This run uses the ASAP7 PDK with modified .lib files. The gates' delay, capacitance and power values were changed, so the results differ from those of the original ASAP7. The other PDK files (.lef, .gds, wire RC) are unchanged.

==> config.mk <==
export PLATFORM = asap7
export DESIGN_NAME = shift_reg_univ
export DESIGN_NICKNAME = d
export VERILOG_FILES = /design/src/rtl/shift_reg_univ.sv
export SDC_FILE = /design/constraint.sdc
export NUM_CORES = 1
export LEC_CHECK = 0
export BC_NLDM_LIB_FILES = /design/modified/asap7sc7p5t_AO_RVT_FF_nldm_211120.lib /design/modified/asap7sc7p5t_INVBUF_RVT_FF_nldm_220122.lib /design/modified/asap7sc7p5t_OA_RVT_FF_nldm_211120.lib /design/modified/asap7sc7p5t_SIMPLE_RVT_FF_nldm_211120.lib /design/modified/asap7sc7p5t_SEQ_RVT_FF_nldm_220123.lib
export BUFFER_PORTS_ARGS = -buffer_cell BUFx2_ASAP7_75t_R
export CAP_MARGIN = 5
export CORE_UTILIZATION = 51
export CORNER = BC
export CTS_CLUSTER_SIZE = 40
export DETAILED_ROUTE_END_ITERATION = 10
export PLACE_DENSITY = 0.79
export SYNTH_ARGS = -nofsm -noshare
export SYNTH_HDL_FRONTEND = slang
export SYNTH_SLANG_ARGS = --single-unit
==> constraint.sdc <==
# times in ps, capacitances in fF
create_clock -name clk -period 150 [get_ports clk]
set_input_delay 15 -clock clk [delete_from_list [all_inputs] [get_ports clk]]
set_output_delay 15 -clock clk [all_outputs]
set_load 1 [all_outputs]
==> src/rtl/shift_reg_univ.sv <==
// Universal shift register (hold / shift right / shift left / parallel load) with a
// frame counter. Define SHIFT_REG_ROTATE_EN to let rot=1 turn a shift into a rotate.
module shift_reg_univ #(
    parameter int                 WIDTH     = 8,
    parameter logic [WIDTH-1:0]   RESET_VAL = '0,
    parameter int                 CNT_W     = $clog2(WIDTH)
) (
    input  logic               clk,
    input  logic               rst,
    input  logic               en,
    input  logic [1:0]         mode,
    input  logic               si,
    input  logic               rot,
    input  logic [WIDTH-1:0]   d,
    output logic [WIDTH-1:0]   q,
    output logic               so,
    output logic [CNT_W-1:0]   cnt,
    output logic               frame_done
);

    localparam logic [1:0] MODE_HOLD  = 2'b00;
    localparam logic [1:0] MODE_RIGHT = 2'b01;
    localparam logic [1:0] MODE_LEFT  = 2'b10;
    localparam logic [1:0] MODE_LOAD  = 2'b11;

    // Explicit wrap value so non-power-of-two widths do not run to 2^CNT_W-1.
    localparam logic [CNT_W-1:0] CNT_LAST = CNT_W'(WIDTH - 1);

    typedef enum logic {
        DIR_RIGHT = 1'b0,
        DIR_LEFT  = 1'b1
    } dir_e;

    dir_e dir;
    logic in_bit;
    logic shifting;

`ifdef SHIFT_REG_ROTATE_EN
    always_comb begin
        in_bit = si;
        if (rot) begin
            in_bit = (mode == MODE_RIGHT) ? q[0] : q[WIDTH-1];
        end
    end
`else
    logic unused_rot;
    assign unused_rot = rot;
    assign in_bit     = si;
`endif

    assign shifting = en && ((mode == MODE_RIGHT) || (mode == MODE_LEFT));

    always_ff @(posedge clk or negedge rst) begin
        if (!rst) begin
            q          <= RESET_VAL;
            dir        <= DIR_RIGHT;
            cnt        <= '0;
            frame_done <= 1'b0;
        end else begin
            frame_done <= 1'b0;
            if (en) begin
                case (mode)
                    MODE_RIGHT: begin
                        q   <= {in_bit, q[WIDTH-1:1]};
                        dir <= DIR_RIGHT;
                    end
                    MODE_LEFT: begin
                        q   <= {q[WIDTH-2:0], in_bit};
                        dir <= DIR_LEFT;
                    end
                    MODE_LOAD: begin
                        q   <= d;
                        cnt <= '0;
                    end
                    MODE_HOLD: ;
                    default: ;
                endcase
            end
            if (shifting) begin
                if (cnt == CNT_LAST) begin
                    cnt        <= '0;
                    frame_done <= 1'b1;
                end else begin
                    cnt <= cnt + CNT_W'(1);
                end
            end
        end
    end

    // Serial output is a pure function of registered state, so it moves only after an edge.
    assign so = (dir == DIR_LEFT) ? q[WIDTH-1] : q[0];

endmodule

==> asap7_excerpts/config.mk <==
# Excerpt of asap7/config.mk
# The design's config.mk overrides what is set with ?=.
export DONT_USE_CELLS          = *x1p*_ASAP7* *xp*_ASAP7*
export DONT_USE_CELLS          += SDF* ICG*
export IO_PLACER_H             ?= M4
export IO_PLACER_V             ?= M5
export MIN_ROUTING_LAYER       ?= M2
export MIN_CLK_ROUTING_LAYER   ?= M4
export MAX_ROUTING_LAYER       ?= M7
==> asap7_excerpts/tech.lef <==
# Excerpt of asap7/lef/asap7_tech_1x_201209.lef
LAYER M2
  TYPE ROUTING ;
  DIRECTION HORIZONTAL ;
  WIDTH 0.018 ;
  PITCH 0.045 0.036 ;
END M2
LAYER M3
  TYPE ROUTING ;
  DIRECTION VERTICAL ;
  PITCH 0.036 ;
  WIDTH 0.018 ;
END M3
LAYER M4
  TYPE ROUTING ;
  DIRECTION HORIZONTAL ;
  PITCH 0.048 ;
  WIDTH 0.024 ;
END M4
LAYER M5
  TYPE ROUTING ;
  DIRECTION VERTICAL ;
  PITCH 0.048 ;
  WIDTH 0.024 ;
END M5
LAYER M6
  TYPE ROUTING ;
  DIRECTION HORIZONTAL ;
  PITCH 0.064 ;
  WIDTH 0.032 ;
END M6
LAYER M7
  TYPE ROUTING ;
  DIRECTION VERTICAL ;
  PITCH 0.064 ;
  WIDTH 0.032 ;
  TYPE ROUTING ;
  DIRECTION VERTICAL ;
END M7
# Excerpt of asap7/lef/asap7sc7p5t_28_R_1x_220121a.lef
SITE asap7sc7p5t
  CLASS CORE ;
  SIZE 0.054 BY 0.270 ;
END asap7sc7p5t
==> asap7_excerpts/setRC.tcl <==
# Excerpt of asap7/setRC.tcl
# Resistance in kohm and capacitance in fF, per um of wire. Final timing uses extracted values instead.
set_layer_rc -layer M2 -resistance 4.62311E-02 -capacitance 1.84542E-01
set_layer_rc -layer M3 -resistance 3.63251E-02 -capacitance 1.53955E-01
set_layer_rc -layer M4 -resistance 2.03083E-02 -capacitance 1.89434E-01
set_layer_rc -layer M5 -resistance 1.93005E-02 -capacitance 1.71593E-01
set_layer_rc -layer M6 -resistance 1.18619E-02 -capacitance 1.76146E-01
set_layer_rc -layer M7 -resistance 1.25311E-02 -capacitance 1.47030E-01
set_wire_rc -signal -resistance 3.23151E-02 -capacitance 1.73323E-01
set_wire_rc -clock -resistance 5.13971E-02 -capacitance 1.44549E-01
==> asap7_excerpts/modified/cells.lib <==
/* modified .lib: these are not the original PDK's values */
/* An excerpt, not the whole library; the values are the modified ones that the flow read. Cells:
   for some kinds of gate, the type with the most instances after synthesis (run 1). It also covers
   part of the worst setup path after layout (run 1). Some of that path's arcs have their delay
   table, with only the index points near the path's slews and loads. Further tables are examples,
   with their first few index points only. All files have the units and conditions of the first.
   Other cells, attributes and tables are omitted. */
/* /design/modified/asap7sc7p5t_AO_RVT_FF_nldm_211120.lib (modified) */
library (asap7sc7p5t_AO_RVT_FF_nldm_211120) {
  delay_model : table_lookup;
  capacitive_load_unit (1,ff);
  leakage_power_unit : "1pW";
  time_unit : "1ps";
  voltage_unit : "1V";
  nom_voltage : 0.77;
  lu_table_template (delay_template_7x7_x1) {
    variable_1 : input_net_transition;
    variable_2 : total_output_net_capacitance;
  }
  power_lut_template (power_template_7x7_x1) {
    variable_1 : input_transition_time;
    variable_2 : total_output_net_capacitance;
  }
  cell (AOI211x1_ASAP7_75t_R) {
    area : 0.17496;
    leakage_power () {
      value : 112.155;
    }
    pin (Y) {
      direction : output;
      function : "(!A1 * !B * !C) + (!A2 * !B * !C)";
      max_capacitance : 46.08;
      timing () {
        related_pin : "A1";
        timing_sense : negative_unate;
        timing_type : combinational;
        cell_rise (delay_template_7x7_x1) {
          index_1 ("5, 10");
          index_2 ("0.72, 1.44");
          values ( \
            "14.5362, 18.697", \
            "16.1229, 20.3027" \
          );
        }
      }
      internal_power () {
        related_pin : "C";
        when : "(!A1 * !A2 * !B)";
        rise_power (power_template_7x7_x1) {
          index_1 ("5, 10, 20");
          index_2 ("0.72, 1.44");
          values ( \
            "0.230166, 0.23418", \
            "0.225032, 0.227758", \
            "0.224002, 0.225208" \
          );
        }
      }
    }
    pin (A1) {
      direction : input;
      capacitance : 1.13555;
      rise_capacitance : 1.1248;
      fall_capacitance : 1.13555;
    }
    pin (A2) {
      direction : input;
      capacitance : 1.23628;
      rise_capacitance : 1.21667;
      fall_capacitance : 1.23628;
    }
    pin (B) {
      direction : input;
      capacitance : 1.20909;
      rise_capacitance : 1.18886;
      fall_capacitance : 1.20909;
    }
    pin (C) {
      direction : input;
      capacitance : 1.314;
      rise_capacitance : 1.314;
      fall_capacitance : 1.31196;
    }
  }
}
/* /design/modified/asap7sc7p5t_INVBUF_RVT_FF_nldm_220122.lib (modified) */
library (asap7sc7p5t_INVBUF_RVT_FF_nldm_211120) {
  lu_table_template (delay_template_7x7_x1) {
    variable_1 : input_net_transition;
    variable_2 : total_output_net_capacitance;
  }
  cell (BUFx3_ASAP7_75t_R) {
    area : 0.08748;
    pin (Y) {
      direction : output;
      function : "A";
      max_capacitance : 92.16;
      timing () {
        related_pin : "A";
        timing_sense : positive_unate;
        timing_type : combinational;
        cell_fall (delay_template_7x7_x1) {
          index_1 ("5, 10, 20, 40, 80");
          index_2 ("1.44, 2.88, 5.76");
          values ( \
            "14.0016, 15.8536, 18.9774", \
            "15.8576, 17.7109, 20.827", \
            "19.4045, 21.2535, 24.3754", \
            "24.6754, 26.6725, 29.9329", \
            "32.1055, 34.2683, 37.7142" \
          );
        }
      }
    }
    pin (A) {
      direction : input;
      capacitance : 0.894632;
      rise_capacitance : 0.894442;
      fall_capacitance : 0.894632;
    }
  }
  cell (BUFx6f_ASAP7_75t_R) {
    area : 0.1458;
    leakage_power () {
      value : 605.358;
    }
    pin (Y) {
      direction : output;
      function : "A";
      max_capacitance : 184.32;
    }
    pin (A) {
      direction : input;
      capacitance : 1.71978;
      rise_capacitance : 1.71978;
      fall_capacitance : 1.71521;
    }
  }
  cell (INVx1_ASAP7_75t_R) {
    area : 0.04374;
    leakage_power () {
      value : 72.0818;
    }
    pin (Y) {
      direction : output;
      function : "!A";
      max_capacitance : 46.08;
      timing () {
        related_pin : "A";
        timing_sense : negative_unate;
        timing_type : combinational;
        cell_rise (delay_template_7x7_x1) {
          index_1 ("5, 10");
          index_2 ("0.72, 1.44, 2.88");
          values ( \
            "7.82505, 10.8004, 16.6267", \
            "10.0519, 13.3341, 19.1341" \
          );
        }
      }
    }
    pin (A) {
      direction : input;
      capacitance : 0.69739;
      rise_capacitance : 0.697352;
      fall_capacitance : 0.69739;
    }
  }
}
/* /design/modified/asap7sc7p5t_OA_RVT_FF_nldm_211120.lib (modified) */
library (asap7sc7p5t_OA_RVT_FF_nldm_211120) {
  lu_table_template (delay_template_7x7_x1) {
    variable_1 : input_net_transition;
    variable_2 : total_output_net_capacitance;
  }
  power_lut_template (power_template_7x7_x1) {
    variable_1 : input_transition_time;
    variable_2 : total_output_net_capacitance;
  }
  cell (OA211x2_ASAP7_75t_R) {
    area : 0.11664;
    leakage_power () {
      value : 194.47;
    }
    pin (Y) {
      direction : output;
      function : "(A1 * B * C) + (A2 * B * C)";
      max_capacitance : 92.16;
      internal_power () {
        related_pin : "C";
        when : "(!A1 * A2 * B)";
        rise_power (power_template_7x7_x1) {
          index_1 ("5, 10, 20");
          index_2 ("1.44, 2.88, 5.76");
          values ( \
            "0.227359, 0.233302, 0.24245", \
            "0.22525, 0.230993, 0.24022", \
            "0.222633, 0.227485, 0.230314" \
          );
        }
      }
    }
    pin (A1) {
      direction : input;
      capacitance : 0.703516;
      rise_capacitance : 0.697631;
      fall_capacitance : 0.703516;
    }
    pin (A2) {
      direction : input;
      capacitance : 0.741545;
      rise_capacitance : 0.741087;
      fall_capacitance : 0.741545;
    }
    pin (B) {
      direction : input;
      capacitance : 0.568122;
      rise_capacitance : 0.568122;
      fall_capacitance : 0.559378;
    }
    pin (C) {
      direction : input;
      capacitance : 0.581439;
      rise_capacitance : 0.581439;
      fall_capacitance : 0.570885;
    }
  }
  cell (OA21x2_ASAP7_75t_R) {
    area : 0.10206;
    pin (Y) {
      direction : output;
      function : "(A1 * B) + (A2 * B)";
      max_capacitance : 92.16;
      timing () {
        related_pin : "A1";
        timing_sense : positive_unate;
        timing_type : combinational;
        cell_fall (delay_template_7x7_x1) {
          index_1 ("5, 10, 20");
          index_2 ("1.44, 2.88");
          values ( \
            "15.4598, 17.7217", \
            "16.4306, 18.6879", \
            "18.4318, 20.682" \
          );
        }
      }
    }
    pin (A1) {
      direction : input;
      capacitance : 0.803864;
      rise_capacitance : 0.793156;
      fall_capacitance : 0.803864;
    }
    pin (A2) {
      direction : input;
      capacitance : 0.843037;
      rise_capacitance : 0.843037;
      fall_capacitance : 0.842947;
    }
    pin (B) {
      direction : input;
      capacitance : 0.827217;
      rise_capacitance : 0.827217;
      fall_capacitance : 0.818028;
    }
  }
}
/* /design/modified/asap7sc7p5t_SIMPLE_RVT_FF_nldm_211120.lib (modified) */
library (asap7sc7p5t_SIMPLE_RVT_FF_nldm_250407) {
  lu_table_template (delay_template_7x7) {
    variable_1 : input_net_transition;
    variable_2 : total_output_net_capacitance;
  }
  cell (AND4x1_ASAP7_75t_R) {
    area : 0.10206;
    cell_leakage_power : 123.523;
    leakage_power () {
      value : 123.523;
    }
    pin (Y) {
      direction : output;
      function : "(A * B * C * D)";
      max_capacitance : 46.08;
      timing () {
        related_pin : "A";
        timing_sense : positive_unate;
        timing_type : combinational;
        cell_rise (delay_template_7x7) {
          index_1 ("5, 10, 20");
          index_2 ("0.72, 1.44, 2.88");
          values ( \
            "26.077, 30.0299, 36.6653", \
            "27.6629, 31.614, 38.2329", \
            "31.2128, 35.146, 41.7449" \
          );
        }
      }
    }
    pin (A) {
      direction : input;
      capacitance : 0.637862;
      rise_capacitance : 0.636696;
      fall_capacitance : 0.637862;
    }
    pin (B) {
      direction : input;
      capacitance : 0.595443;
      rise_capacitance : 0.595443;
      fall_capacitance : 0.585217;
    }
    pin (C) {
      direction : input;
      capacitance : 0.593748;
      rise_capacitance : 0.593748;
      fall_capacitance : 0.582613;
    }
    pin (D) {
      direction : input;
      capacitance : 0.611154;
      rise_capacitance : 0.611154;
      fall_capacitance : 0.599313;
    }
  }
  cell (MAJx2_ASAP7_75t_R) {
    area : 0.13122;
    cell_leakage_power : 345.52;
    leakage_power () {
      value : 345.52;
    }
    pin (Y) {
      direction : output;
      function : "(A * B) + (A * C) + (B * C)";
      max_capacitance : 92.16;
      timing () {
        related_pin : "A";
        timing_sense : positive_unate;
        timing_type : combinational;
        cell_rise (delay_template_7x7) {
          index_1 ("5, 10");
          index_2 ("1.44, 2.88, 5.76");
          values ( \
            "28.4679, 32.8722, 40.4068", \
            "30.942, 35.3396, 42.8558" \
          );
        }
      }
    }
    pin (A) {
      direction : input;
      capacitance : 0.858116;
      rise_capacitance : 0.858116;
      fall_capacitance : 0.857718;
    }
    pin (B) {
      direction : input;
      capacitance : 1.62591;
      rise_capacitance : 1.61155;
      fall_capacitance : 1.62591;
    }
    pin (C) {
      direction : input;
      capacitance : 1.40018;
      rise_capacitance : 1.39686;
      fall_capacitance : 1.40018;
    }
  }
  cell (NAND2x1_ASAP7_75t_R) {
    area : 0.08748;
    cell_leakage_power : 108.074;
    leakage_power () {
      value : 108.074;
    }
    pin (Y) {
      direction : output;
      function : "(!A) + (!B)";
      max_capacitance : 46.08;
      timing () {
        related_pin : "A";
        timing_sense : negative_unate;
        timing_type : combinational;
        cell_rise (delay_template_7x7) {
          index_1 ("5, 10");
          index_2 ("0.72, 1.44");
          values ( \
            "11.3998, 14.3431", \
            "13.8092, 16.7701" \
          );
        }
      }
    }
    pin (A) {
      direction : input;
      capacitance : 1.24083;
      rise_capacitance : 1.24083;
      fall_capacitance : 1.20211;
    }
    pin (B) {
      direction : input;
      capacitance : 1.24263;
      rise_capacitance : 1.24078;
      fall_capacitance : 1.24263;
    }
  }
  cell (NOR2x1_ASAP7_75t_R) {
    area : 0.08748;
    cell_leakage_power : 131.196;
    leakage_power () {
      value : 131.196;
    }
    pin (Y) {
      direction : output;
      function : "(!A * !B)";
      max_capacitance : 46.08;
      timing () {
        related_pin : "A";
        timing_sense : negative_unate;
        timing_type : combinational;
        cell_rise (delay_template_7x7) {
          index_1 ("5, 10");
          index_2 ("0.72, 1.44");
          values ( \
            "6.31528, 8.07355", \
            "7.44964, 9.26403" \
          );
        }
      }
    }
    pin (A) {
      direction : input;
      capacitance : 1.44896;
      rise_capacitance : 1.40016;
      fall_capacitance : 1.44896;
    }
    pin (B) {
      direction : input;
      capacitance : 1.46857;
      rise_capacitance : 1.46857;
      fall_capacitance : 1.46597;
    }
  }
  cell (OR3x1_ASAP7_75t_R) {
    area : 0.08748;
    cell_leakage_power : 182.017;
    leakage_power () {
      value : 182.017;
    }
    pin (Y) {
      direction : output;
      function : "(A) + (B) + (C)";
      max_capacitance : 46.08;
      timing () {
        related_pin : "A";
        timing_sense : positive_unate;
        timing_type : combinational;
        cell_rise (delay_template_7x7) {
          index_1 ("5, 10, 20");
          index_2 ("0.72, 1.44, 2.88");
          values ( \
            "9.18669, 11.1008, 14.6885", \
            "10.4808, 12.3974, 15.992", \
            "12.2485, 14.1927, 17.8365" \
          );
        }
      }
    }
    pin (A) {
      direction : input;
      capacitance : 0.705991;
      rise_capacitance : 0.705991;
      fall_capacitance : 0.704664;
    }
    pin (B) {
      direction : input;
      capacitance : 0.662242;
      rise_capacitance : 0.649577;
      fall_capacitance : 0.662242;
    }
    pin (C) {
      direction : input;
      capacitance : 0.697969;
      rise_capacitance : 0.683816;
      fall_capacitance : 0.697969;
    }
  }
  cell (TIEHIx1_ASAP7_75t_R) {
    area : 0.04374;
    cell_leakage_power : 1.50483;
    leakage_power () {
      value : 1.50483;
    }
    pin (H) {
      direction : output;
      function : "1";
    }
  }
  cell (XOR2x1_ASAP7_75t_R) {
    area : 0.17496;
    cell_leakage_power : 219.752;
    leakage_power () {
      value : 219.752;
    }
    pin (Y) {
      direction : output;
      function : "(A * !B) + (!A * B)";
      max_capacitance : 46.08;
      timing () {
        related_pin : "A";
        timing_sense : non_unate;
        timing_type : combinational;
        cell_rise (delay_template_7x7) {
          index_1 ("5, 10, 20");
          index_2 ("0.72, 1.44, 2.88");
          values ( \
            "9.27874, 11.5307, 15.8886", \
            "10.5712, 12.8334, 17.2247", \
            "12.5691, 15.1838, 19.8746" \
          );
        }
      }
    }
    pin (A) {
      direction : input;
      capacitance : 1.66644;
      rise_capacitance : 1.66644;
      fall_capacitance : 1.65395;
    }
    pin (B) {
      direction : input;
      capacitance : 1.66298;
      rise_capacitance : 1.66298;
      fall_capacitance : 1.60281;
    }
  }
}
/* /design/modified/asap7sc7p5t_SEQ_RVT_FF_nldm_220123.lib (modified) */
library (asap7sc7p5t_SEQ_RVT_FF_nldm_220123) {
  lu_table_template (delay_template_7x7) {
    variable_1 : input_net_transition;
    variable_2 : total_output_net_capacitance;
  }
  power_lut_template (passive_power_template_7x1) {
    variable_1 : input_transition_time;
  }
  cell (DFFASRHQNx1_ASAP7_75t_R) {
    area : 0.37908;
    leakage_power () {
      value : 453.797;
    }
    pin (QN) {
      direction : output;
      function : "IQN";
      max_capacitance : 46.08;
      timing () {
        related_pin : "CLK";
        timing_sense : non_unate;
        timing_type : rising_edge;
        cell_fall (delay_template_7x7) {
          index_1 ("20, 40");
          index_2 ("0.72, 1.44, 2.88, 5.76");
          values ( \
            "39.2225, 42.9829, 49.0551, 58.3008", \
            "43.2066, 46.9639, 53.0272, 62.2804" \
          );
        }
      }
    }
    pin (CLK) {
      direction : input;
      capacitance : 0.523278;
      rise_capacitance : 0.523278;
      fall_capacitance : 0.523076;
      internal_power () {
        when : "(!D * !RESETN * !SETN * !QN)";
        rise_power (passive_power_template_7x1) {
          index_1 ("5, 10");
          values ( \
            "0.291015, 0.286804" \
          );
        }
      }
    }
    pin (D) {
      direction : input;
      capacitance : 0.648366;
      rise_capacitance : 0.648366;
      fall_capacitance : 0.645331;
    }
    pin (RESETN) {
      direction : input;
      capacitance : 0.835025;
      rise_capacitance : 0.835025;
      fall_capacitance : 0.832315;
    }
    pin (SETN) {
      direction : input;
      capacitance : 1.21104;
      rise_capacitance : 1.20859;
      fall_capacitance : 1.21104;
    }
    ff (IQN,IQNN) {
      clear : "!SETN";
      clocked_on : "CLK";
      next_state : "!D";
      preset : "!RESETN";
    }
  }
}
(results with the modified .lib)
Yosys cells after proc, flatten, opt, wreduce, memory -nomap -nowiden
Cells that the tools add are included.
{ "word_totals": {"register_bits": 13, "input_bits": 15, "out_inout_bits": 13, "word_cells": 27} }
{ "classes": {"add_sub_neg": 1, "eq_ne": 4, "n_mux": 9, "n_reduce_logical": 9} }
{ "ops": {"columns": ["operator", "n"], "rows": [
  ["case mux 8 bit (3 select lines)", 1],
  ["two-way mux 3 bit", 4],
  ["AND reduction 2 bit", 3],
  ["nonzero test 2 bit", 3],
  ["== test 2 bit, second input constant", 2],
  ["adder 3 x 1 -> 3 bit, second input constant", 1],
  ["== test 3 bit, second input constant", 1],
  ["two-way mux 1 bit", 3],
  ["nonzero test 3 bit", 1],
  ["== test 2 x 1 -> 1 bit, second input constant", 1],
  ["case mux 1 bit (2 select lines)", 1],
  ["logical AND 1 bit", 1],
  ["logical OR 1 bit", 1]
]} }

Depth between registers and ports, before layout
Gate-level depths: netlist (run 1).
{ "logic_depth": {"word_depth": 5, "ltp_mapped": 4, "mapped_depth_nobuf": 3} }

Worst setup path after synthesis (run 1)
No wires, ideal clock.
{ "synth_timing": {"path_type": "reg2reg", "startpoint": "reg cnt[0]", "endpoint": "reg cnt[1]", "setup_time_ps": 14.9, "arrival_ps": 119.6, "t_required_ps": 135.1, "path_slack_ps": 15.5, "stages_incl_launch_ff": 4, "n_path_buf": 0, "synth_period_minus_slack_ps": 134.5, "cell_sequence": "DFFASRHQNx1 -> NOR2x1 -> MAJx2 -> AOI21x1"} }
{ "synth_via": {"elab_chain_len": 3, "word_cells_on_any_way": 4, "classes_between": "1 x add/sub; 1 x eq/ne; 2 x mux"} }
{ "synth_rtl": {"columns": ["element", "line", "rtl"], "rows": [
  ["start, declared", "17", "output logic [CNT_W-1:0] cnt,"],
  ["start signal, assigned", "84", "cnt <= cnt + CNT_W'(1);"],
  ["adder 3 x 1 -> 3 bit or == test 3 bit (tied branches)", "84, 80", null],
  ["two-way mux 3 bit (*)", "80", "if (cnt == CNT_LAST) begin"],
  ["two-way mux 3 bit (*)", "79", "if (shifting) begin"]
]} }
Every way passes the cells marked *; elsewhere a longest branch is shown, timed or not.
A chain may end at the register's enable or synchronous reset.

Worst setup path in the final report (run 1)
{ "layout_timing": {"startpoint": "reg dir", "endpoint": "out so"} }
{ "layout_via": {"elab_chain_len": 1} }
{ "layout_rtl": {"columns": ["element", "line", "rtl"], "rows": [
  ["start, declared", "34", "dir_e dir;"],
  ["start signal, assigned", "56", "dir <= DIR_RIGHT;"],
  ["start signal, assigned", "65", "dir <= DIR_RIGHT;"],
  ["start signal, assigned", "69", "dir <= DIR_LEFT;"],
  ["two-way mux 1 bit", "91", "assign so = (dir == DIR_LEFT) ? q[WIDTH-1] : q[0];"],
  ["end, declared", "16", "output logic so,"]
]} }
Every way passes these cells.

The excerpt's cells in the synthesized netlist (run 1)
{ "synth_cells_by_type": {"columns": ["lib_cell", "n", "total_area_um2"], "rows": [
  ["INVx1", 14, 0.612],
  ["DFFASRHQNx1", 13, 4.928],
  ["NAND2x1", 10, 0.875],
  ["OA211x2", 9, 1.050],
  ["AND4x1", 9, 0.919],
  ["AOI211x1", 8, 1.400],
  ["OA21x2", 4, 0.408],
  ["BUFx6f", 2, 0.292],
  ["XOR2x1", 1, 0.175],
  ["MAJx2", 1, 0.131],
  ["BUFx3", 1, 0.087],
  ["NOR2x1", 1, 0.087],
  ["OR3x1", 1, 0.087],
  ["TIEHIx1", 1, 0.044],
  ["other types (8)", 11, 1.181],
  ["total", 86, 12.276]
]} }

Cell delays on the worst setup path of the routed design (run 1)
With extracted wires. A load is pins plus wire; the timer also models wire resistance, so a delay can differ from the table's value at that load.
{ "layout_launch": {"path_type": "reg2out", "launch_clock_arrival_ps": 36.1} }
{ "layout_path_arcs": {"columns": ["lib_cell", "arc", "edge_in_out", "wire_delay_in_ps", "in_slew_ps", "load_cap_fF", "cell_delay_ps", "t_out_ps"], "rows": [
  ["DFFASRHQNx1", "CLK -> QN", "rise -> fall", 0.0, 20.7, 2.24, 46.4, 82.5],
  ["BUFx3", "A -> Y", "fall -> fall", 0.2, 23.1, 1.90, 20.7, 103.4],
  ["OA21x2", "A1 -> Y", "fall -> fall", 0.3, 8.3, 0.97, 15.3, 119.0],
  ["BUFx3", "A -> Y", "fall -> fall", 0.1, 6.3, 1.12, 14.1, 133.1]
]} }
{ "layout_capture": {"arrival_ps": 133.2, "t_required_ps": 135.0, "path_slack_ps": 1.8} }

(results with the modified .lib)
==> results_dict.tcl, run 1 <==
set metrics [dict create \
    io-pin-count 28 \
    unrepaired_setup_endpoints_after_global_routing "yes" \
    worstSetupEndpointType "output port" \
    placementRows 17 \
    timing.setup.critical_path_class "flop to output port" \
    worst_pin_slew_ps 49.7 \
    timing.reg2reg.setup_slack_ps 5 \
    combined_area_of_all_synthesized_cells_um2 12.3 \
    count_of_final_max_slew_check_failures 0 \
    totalPowerFinal_mw 0.432 \
    rr_endpoint "cnt[1]" \
    htreeDepth 1 \
    timing.critical_path.cells "BUFx3, OA21x2, BUFx3" \
    initial_utilization 0.550 \
    post_route_cells_drive_above_1_share 0.444 \
    leakage_power_nw 16.9 \
    timing.hold.worst.start "en" \
    routed-via-count 977 \
    dpl.hpwl_um 179 \
    cp_top_family "flip-flops" \
    skew_ps 2.59 \
    drt-vias-per-instance 5.85 \
    peak_supply_drop_v 0.00812 \
    finalHoldWorstSlack_ps 4.75 \
    yosysWarnings 1 \
    detailedRoute.firstIterationViolations 27 \
    max_cap_viol_count 0 \
    hold_viol_final 0 \
    worst_path_most_repeated_cell "BUFx3" \
    die_area_um2 47.7 \
    postSynthCellCount 86 \
    most-common-layout-cells "30 x BUFx2, 13 x INVx1, 13 x DFFASRHQNx1, 13 x TIEHIx1, 10 x NAND2x1" \
    achievable-frequency_mhz 6750 \
    hold_path_class "primary input to flop" \
    die_x_um 6.91 \
    clock-root-buffer "BUFx2" \
    clkSinkCount 13 \
    critical_path_peak_fanout 2 \
    dpl_worst_slack_ps 10.8 \
    critical_path_buf_inv_count 2 \
    synthDistinctLibCells 22 \
    setup_ws_ps 1.77 \
    power.density_nw_per_um2 26300 \
    wire_per_inst_um 1.42 \
    worstHoldPathCells 2 \
    io_buffers 26 \
    clock_pin_slew_of_the_registers_on_the_worst_case_setup_and_hold_paths_ps 21 \
    grt-ovfl-total 0 \
    clock_latency_ps 37 \
    maximum_number_of_pins_on_one_net_before_global_route_repair 27 \
    worst_ep_arrival_time_ps 133 \
    tritoncts "built" \
    route.final.wire_length_um 237 \
    drt.antenna.violating_nets 0 \
    status "complete, no violations" \
    fill_cells 128 \
    final-setup-viol-count 0 \
    worst_setup_path_start_kind "flop" \
    cts_made_buffers 3 \
    layout.cells.most_common "BUFx2" \
    worstHoldEndpoint "cnt[1]" \
    core_um2 22.3 \
    multi_input_gate_area_in_the_final_layout_um2 5.98 \
    areaGrowthSynthToFinish_pct 34.1 \
    ys_ff_latch 13 \
    cts_buffer_depth 2 \
    max-slew-margin-rel 0.845 \
    r2r-start "cnt[0]" \
    drt_first_pass_iters 2 \
    cpPeakStageDelay_ps 46 \
    final.min_clock_period_ps 148 \
    drc_violations 0 \
    place.gp.congestion 0.487 \
    timing.reg2reg.worst_path_depth 3 \
    register_cell_area_after_layout_um2 4.93 \
    die-height_um 6.91 \
    via_count_of_the_first_global_routing_pass 965 \
    grtUsageTotal 0.0624 \
    share_of_the_cycle_needed_by_the_critical_path_after_routing 0.988 \
    finalNetCount 149 \
    syn-mean-instance-area_um2 0.143 \
    worst_ep_required_time_ps 135 \
    yosysSeqAreaShare 0.401 \
    critical_path_top_delay_cell "DFFASRHQNx1" \
    insertedDiodeCount 0 \
    grt_first_pass_wirelength_um 397 \
]
worst max-delay path by stage:
stage | from | end | cells past startpoint
after detailed placement | cnt[0] | cnt[1] | 3
after global placement | cnt[0] | cnt[1] | 3
after floorplan | cnt[0] | cnt[1] | 3
after global routing | dir | so | 3
after CTS | q[0] | so | 3
final | dir | so | 3
state kept, by name, summed over array words and instances (netlist names):
| name | cells |
|---|---|
| dir | 1 |
| cnt | 3 |
| frame_done | 1 |
| q | 8 |
stage by stage:
step                      instances  utilization  instance area [µm²]  setup TNS, ps
final                           167        0.738                 16.5              0
after global routing            167        0.738                 16.5          -2.83
after CTS                       167        0.737                 16.4         -0.350
after detailed placement        156        0.698                 15.6              0
after global placement          156        0.698                 15.6              0
after floorplan                  98            -                 12.8              0
report_power, final:
part | switching [mW] | leakage, nW | internal (mW)
Clock | 0.0457 | 0.339 | 0.0338
Sequential | 0.0345 | 3.69 | 0.133
Combinational | 0.0867 | 12.9 | 0.0989
kinds of logic after synthesis:
| family | share of synthesized area |
|---|---|
| AO/OA/AOI/OAI | 0.290 |
| AND/OR/NAND/NOR | 0.172 |
| buffers and inverters | 0.108 |
| flip-flops | 0.401 |
| XOR/XNOR | 0.0143 |
| adder cells (fa/ha/maj) | 0.0107 |
| other | 0.00356 |
per-layer routing:
layer,GRT usage,routed length [µm],vias to the layer above
M1,-,-,381
M3,0.120,113,74
M4,0.0223,21,15
M5,0.0280,12,0
M7,0,0,-
M6,0,0,0
M2,0.137,89,507
what timing repair did:
item | CTS | global route
hold buffers | 2 | 0
setup buffers | 5 | 0
setup endpoints to repair | 2 | 2
endpoints found under the hold margin | 13 | 0
pin swaps | 1 | 1
gates resized for setup | 2 | 1
synthesized netlist by cell type:
library cell,instances,area share
OR3x1,1,0.0071
OA211x2,9,0.086
AOI211x1,8,0.11
AOI21x1,2,0.019
MAJx2,1,0.011
BUFx2,2,0.012
OAI21x1,1,0.0095
BUFx3,1,0.0071
XOR2x1,1,0.014
AND4x1,9,0.075
NOR2x1,1,0.0071
OA21x2,4,0.033
OA222x2,1,0.014
DFFASRHQNx1,13,0.40
AND2x4,1,0.012
NAND2x1,10,0.071
BUFx6f,2,0.024
TIEHIx1,1,0.0036
INVx3,1,0.0059
AO21x1,2,0.014
BUFx4f,1,0.0095
INVx1,14,0.050
final cells by class:
class	instances	area share
clock buffer	3	0.0133
clock inverter	1	0.00266
inverter	15	0.0434
multi-input combinational	51	0.363
sequential	13	0.299
tap	34	0.0602
tie	13	0.0345
timing repair buffer	37	0.183
No activity file was read; power rests on OpenSTA's default activity.
==> run 2: changes to the inputs <==
==> constraint.sdc (replaced) <==
# times in ps, capacitances in fF
create_clock -name clk -period 150 [get_ports clk]
set_input_delay 0 -clock clk [delete_from_list [all_inputs] [get_ports clk]]
set_output_delay 0 -clock clk [all_outputs]
set_load 10 [all_outputs]
(results with the modified .lib)
==> results_dict.tcl, run 2 (synthesis results as in run 1) <==
set metrics [dict create \
    dpl.hpwl_um 179 \
    drt_first_pass_iters 2 \
    htreeDepth 1 \
    share_of_the_cycle_needed_by_the_critical_path_after_routing 0.970 \
    totalPowerFinal_mw 0.550 \
    post_route_cells_drive_above_1_share 0.479 \
    detailedRoute.firstIterationViolations 23 \
    largest_regs "q x8, cnt x3" \
    cts_made_buffers 3 \
    max_cap_viol_count 0 \
    hold_path_class "primary input to flop" \
    die_area_um2 47.7 \
    leakage_power_nw 17.5 \
    placementRows 17 \
    grt-ovfl-total 0 \
    clock_latency_ps 37 \
    cts_buffer_depth 2 \
    setup_ws_ps 4.53 \
    finalNetCount 158 \
    worst_setup_path_start_kind "flop" \
    initial_utilization 0.550 \
    final.min_clock_period_ps 145 \
    skew_ps 2.09 \
    die_x_um 6.91 \
    final-setup-viol-count 0 \
    areaGrowthSynthToFinish_pct 38.6 \
    critical_path_peak_fanout 3 \
    worst_ep_arrival_time_ps 145 \
    wire_per_inst_um 1.44 \
    count_of_final_max_slew_check_failures 0 \
    maximum_number_of_pins_on_one_net_before_global_route_repair 19 \
    flip_flop_count_of_the_largest_register_after_layout 8 \
    die-height_um 6.91 \
    clock_pin_slew_of_the_registers_on_the_worst_case_setup_and_hold_paths_ps 21 \
    core_um2 22.3 \
    unrepaired_setup_endpoints_after_global_routing "no" \
    dpl_worst_slack_ps 11.1 \
    most-common-layout-cells "38 x BUFx2, 13 x INVx1, 13 x DFFASRHQNx1, 13 x TIEHIx1" \
    tritoncts "built" \
    peak_supply_drop_v 0.0118 \
    drt-vias-per-instance 5.98 \
    hold_viol_final 0 \
    worstSetupEndpointType "output port" \
    grt_first_pass_wirelength_um 414 \
    route.final.wire_length_um 254 \
    power.density_nw_per_um2 32300 \
    place.gp.congestion 0.486 \
    insertedDiodeCount 0 \
    achievable-frequency_mhz 6870 \
    clock-root-buffer "BUFx2" \
    drc_violations 0 \
    timing.setup.critical_path_class "flop to output port" \
    drt.antenna.violating_nets 0 \
    worst_pin_slew_ps 81.1 \
    grtUsageTotal 0.0665 \
    layout.cells.most_common "BUFx2" \
    clkSinkCount 13 \
    worst_ep_required_time_ps 150 \
    max-slew-margin-rel 0.747 \
    routed-via-count 1052 \
    io-pin-count 28 \
    io_buffers 26 \
    status "complete, no violations" \
    top_register "q" \
    via_count_of_the_first_global_routing_pass 985 \
]
[run 2: cell count changes in the layout (fill, tap and decap cells not counted), sizes merged]
cell	previous run	this run
BUF	40	49
[run 2: area by class of cell]
class                           count  area (µm²)
Clock buffer                        3       0.219
Clock inverter                      1      0.0437
Fill cell                         136        5.29
Inverter                           15       0.714
Multi-Input combinational cell     51        5.98
Sequential cell                    13        4.93
Tap cell                           34       0.991
Tie cell                           13       0.569
Timing Repair Buffer               46        3.57
[run 2: final timing paths]
path / start / to / slack, ps / cells after the start
max reg2reg: cnt[0] / cnt[1] / 6 / 4
max in group asynchronous: rst / q[2] / 127 / 4
min reg2reg: q[4] / q[4] / 56 / 1
min in group asynchronous: rst / cnt[0] / 11 / 4
min: d[5] / q[5] / 0.7 / 4
max: q[0] / so / 5 / 3
[run 2: repair_timing]
item | 4_1_cts | 5_1_grt
hold endpoints to repair | 21 | 1
gates cloned | 0 | 0
gates resized for setup | 2 | 2
endpoints found under the setup margin | 2 | 2
hold buffers | 10 | 1
pin swaps | 0 | 1
setup buffers | 4 | 1
[run 2: power breakdown]
group          leakage (nW)  internal [mW]  switching [mW]  total [mW]
sequential             3.69          0.133          0.0323       0.165
combinational          13.5          0.114           0.192       0.306
clock                 0.339         0.0338          0.0456      0.0794
[run 2: metrics by stage]
stage / hold WS, ps / cell area, µm² / setup TNS (ps) / std cells / util
6_report: 0.687 / 17.0 / 0 / 176 / 0.763
5_1_grt: 2.07 / 17.0 / 0 / 176 / 0.763
3_5_place_dp: 8.58 / 15.4 / 0 / 156 / 0.692
2_1_floorplan: -16.2 / 12.8 / -0.0159 / 98 / -
4_1_cts: 0.164 / 16.8 / 0 / 174 / 0.753
3_3_place_gp: 8.24 / 15.4 / 0 / 156 / 0.692
[run 2: critical path, cell delays in order, from the launching register on]
cell and delay [ps]:
DFFASRHQNx1 49, NAND2x1 21, OA21x2 18, BUFx6f 18
[run 2: metal layers]
| metal | up-vias | wire length, µm | track usage |
|---|---|---|---|
| M1 | 399 | - | - |
| M2 | 567 | 87 | 0.135 |
| M3 | 68 | 126 | 0.135 |
| M4 | 18 | 22 | 0.0249 |
| M5 | 0 | 17 | 0.0298 |
| M6 | 0 | 0 | 0 |
| M7 | - | 0 | 0 |
==> run 3: changes to the inputs <==
--- a/config.mk
+++ b/config.mk
@@ -5,14 +5,16 @@
 export SDC_FILE = /design/constraint.sdc
 export NUM_CORES = 1
 export LEC_CHECK = 0
+export ABC_AREA = 1
 export BC_NLDM_LIB_FILES = /design/modified/asap7sc7p5t_AO_RVT_FF_nldm_211120.lib /design/modified/asap7sc7p5t_INVBUF_RVT_FF_nldm_220122.lib /design/modified/asap7sc7p5t_OA_RVT_FF_nldm_211120.lib /design/modified/asap7sc7p5t_SIMPLE_RVT_FF_nldm_211120.lib /design/modified/asap7sc7p5t_SEQ_RVT_FF_nldm_220123.lib
 export BUFFER_PORTS_ARGS = -buffer_cell BUFx2_ASAP7_75t_R
 export CAP_MARGIN = 5
-export CORE_UTILIZATION = 51
+export CORE_UTILIZATION = 52
 export CORNER = BC
 export CTS_CLUSTER_SIZE = 40
 export DETAILED_ROUTE_END_ITERATION = 10
-export PLACE_DENSITY = 0.79
+export PLACE_DENSITY = 0.8
+export SLEW_MARGIN = 20
 export SYNTH_ARGS = -nofsm -noshare
 export SYNTH_HDL_FRONTEND = slang
 export SYNTH_SLANG_ARGS = --single-unit
(results with the modified .lib)
==> results_dict.tcl, run 3 <==
set metrics [dict create \
    netlist.area_leader.share 0.380 \
    switchingPower_mw 0.286 \
    worst_ep_required_time_ps 150 \
    ys_ff_latch 13 \
    achievable-frequency_mhz 6530 \
    worst_ep_arrival_time_ps 153 \
    io-pin-count 28 \
    core_um2 24.1 \
    yosysWarnings 1 \
    peak_supply_drop_v 0.0109 \
    status "complete, but fails checks" \
    yosysSeqAreaShare 0.380 \
    async_s_r_ff_share_synth 1.00 \
    dpl_worst_slack_ps 19.3 \
    maximum_number_of_pins_on_one_net_before_global_route_repair 14 \
    post_synth_xor_area_fraction 0.0247 \
    max_cap_viol_count 0 \
    drc_violations 0 \
    p_comb_frac 0.578 \
    clock_pin_slew_of_the_registers_on_the_worst_case_setup_and_hold_paths_ps 21 \
    r2r-start "q[0]" \
    post_synth_main_area_contributors "DFFASRHQNx1 38%, OAI21x1 18%, NAND2x1 8.1%" \
    synthDistinctLibCells 18 \
    leakage_power_nw 20.0 \
    sw_frac 0.490 \
    globalRoutem4Util 0.0194 \
    worstSetupEndpointType "output port" \
    max-slew-margin-rel 0.815 \
    synth_commonest_cells "22 x INVx1, 20 x OAI21x1, 13 x DFFASRHQNx1, 12 x NAND2x1, 10 x OA21x2" \
    grt_util_m2 0.134 \
    die_x_um 7.00 \
    clock_latency_ps 37 \
    detailedRoute.firstIterationViolations 7 \
    worst_pin_slew_ps 59.2 \
    clkSinkCount 13 \
    post_route_cells_drive_above_1_share 0.503 \
    die_area_um2 48.9 \
    die-height_um 7.00 \
    setup_ws_ps -3.07 \
    skew_ps 2.58 \
    ys_dominant_reg_cell "DFFASRHQNx1" \
    violated_checks "setup timing" \
    hold_path_class "primary input to flop" \
    fill_cells 134 \
    largest_regs "q x8, cnt x3" \
    most-common-layout-cells "42 x BUFx2, 20 x OAI21x1, 19 x INVx1" \
    layout.cells.most_common "BUFx2" \
    share_clk_of_total_power 0.135 \
    placementRows 18 \
    wire_per_inst_um 1.22 \
    timing.setup.critical_path_class "flop to output port" \
    share_of_the_cycle_needed_by_the_critical_path_after_routing 1.02 \
    tritoncts "built" \
    via_count_of_the_first_global_routing_pass 1019 \
    grtUsageTotal 0.0665 \
    hold_viol_final 0 \
    top_register "q" \
    final.min_clock_period_ps 153 \
    route.final.wire_length_um 241 \
    synth-adder-area-share 0 \
    most_frequent_cell_after_synthesis "INVx1" \
    finalNetCount 177 \
    dpl.hpwl_um 182 \
    yosys.area.top_type "DFFASRHQNx1" \
    routed-via-count 992 \
    place.gp.congestion 0.473 \
    worst_setup_path_start_kind "flop" \
    grt-busiest-layer "M3" \
    syn-mean-instance-area_um2 0.127 \
    initial_utilization 0.537 \
    synthSimpleGateAreaFrac 0.197 \
    cts_buffer_depth 2 \
    postSynthCellCount 102 \
    unrepaired_setup_endpoints_after_global_routing "yes" \
    totalPowerFinal_mw 0.583 \
    combined_area_of_all_synthesized_cells_um2 13.0 \
    drt.antenna.violating_nets 0 \
    drt_first_pass_iters 2 \
    clock-root-buffer "BUFx2" \
    startpoint "q[7]" \
    count_of_final_max_slew_check_failures 0 \
    internal_power_mw 0.297 \
    insertedDiodeCount 0 \
    io_buffers 26 \
    timing.hold.worst.start "en" \
    main_combinational_cell_family_by_area_after_synthesis "compound AO/OA/AOI/OAI gates" \
    areaGrowthSynthToFinish_pct 38.9 \
    share_seq_of_total_power 0.287 \
    htreeDepth 1 \
    synth_compound_area_frac 0.265 \
    grt_first_pass_wirelength_um 424 \
    cts_made_buffers 3 \
    drt-vias-per-instance 5.04 \
    grt-ovfl-total 0 \
    groute.layer.m3.usage 0.137 \
    flip_flop_count_of_the_largest_register_after_layout 8 \
    power.density_nw_per_um2 32400 \
    critical_path_peak_fanout 4 \
    final-setup-viol-count 1 \
]
[run 3: changes by cell type after synthesis, moves of 2 or more]
cell | before | now
NOR2x1 | 1 | 3
AND4x1 | 9 | 0
INVx1 | 14 | 22
NAND2x1 | 10 | 12
AOI21x1 | 2 | 0
OAI21x1 | 1 | 20
AOI211x1 | 8 | 0
BUFx2 | 2 | 0
OR2x2 | 0 | 8
OA211x2 | 9 | 0
INVx5 | 0 | 2
OA21x2 | 4 | 10
[run 3: power by group through the flow]
| stage | Combinational [mW] | Clock, mW | Sequential, mW |
|---|---|---|---|
| finish | 0.337 | 0.0786 | 0.167 |
| global route | 0.347 | 0.0844 | 0.170 |
| CTS | 0.334 | 0.0796 | 0.167 |
| detailed placement | 0.308 | 0 | 0.172 |
| global placement | 0.306 | 0 | 0.171 |
| floorplan | 0.253 | 0 | 0.168 |
[run 3: stage by stage]
step	setup TNS, ps	cells	utilization	area (µm²)	hold slack [ps]
finish	-3.07	197	0.746	18.0	2.14
global route	-7.68	197	0.746	18.0	1.62
CTS	-4.69	196	0.742	17.9	0.659
detailed placement	0	175	0.675	16.3	8.77
global placement	0	175	0.675	16.3	8.57
floorplan	-20.3	114	-	13.6	-16.2
[run 3: cell type report]
class	instances	area [µm²]	share of cell area
repair buffers	47	3.66	0.203
inverters	24	1.22	0.0680
well taps	36	1.05	0.0583
multi-input cells	60	6.33	0.351
flip-flops and latches	13	4.93	0.273
tie cells	13	0.569	0.0316
clock inverters	1	0.0437	0.00243
clock buffers	3	0.219	0.0121
[run 3: critical path, cell delays in order (launching register included)]
cell         delay, ps
DFFASRHQNx1         53
NOR2x1              10
AO21x2              31
BUFx6f              21
[run 3: worst paths after layout]
check                      endpoint  cells after the start  slack, ps
setup / recovery                 so                      3         -3
hold / removal                 q[2]                      4          2
setup reg to reg               q[0]                      4         23
hold reg to reg                q[6]                      2         58
max in group asynchronous      q[7]                      4        127
min in group asynchronous    cnt[2]                      4         11
[run 3: per-layer routing]
metal / vias to the layer above / routed length, µm
M1: 413 / -
M2: 509 / 83
M3: 56 / 118
M4: 14 / 24
M5: 0 / 15
M6: 0 / 0
M7: - / 0
[run 3: cells by family (layout without fill, tap and decap cells)]
| family | Yosys count | after routing |
|---|---|---|
| AO/OA/AOI/OAI | 31 | 31 |
| buffers and inverters | 28 | 75 |
| AND/OR/NAND/NOR | 27 | 27 |
| XOR/XNOR | 2 | 2 |
| flip-flops | 13 | 13 |
| other | 1 | 13 |
[run 3: timing repair]
item                                    in CTS  in global routing
endpoints found under the setup margin       1                  2
hold buffers                                15                  0
gates resized for setup                      4                  1
setup buffers                                2                  1
endpoints found under the hold margin       22                  0
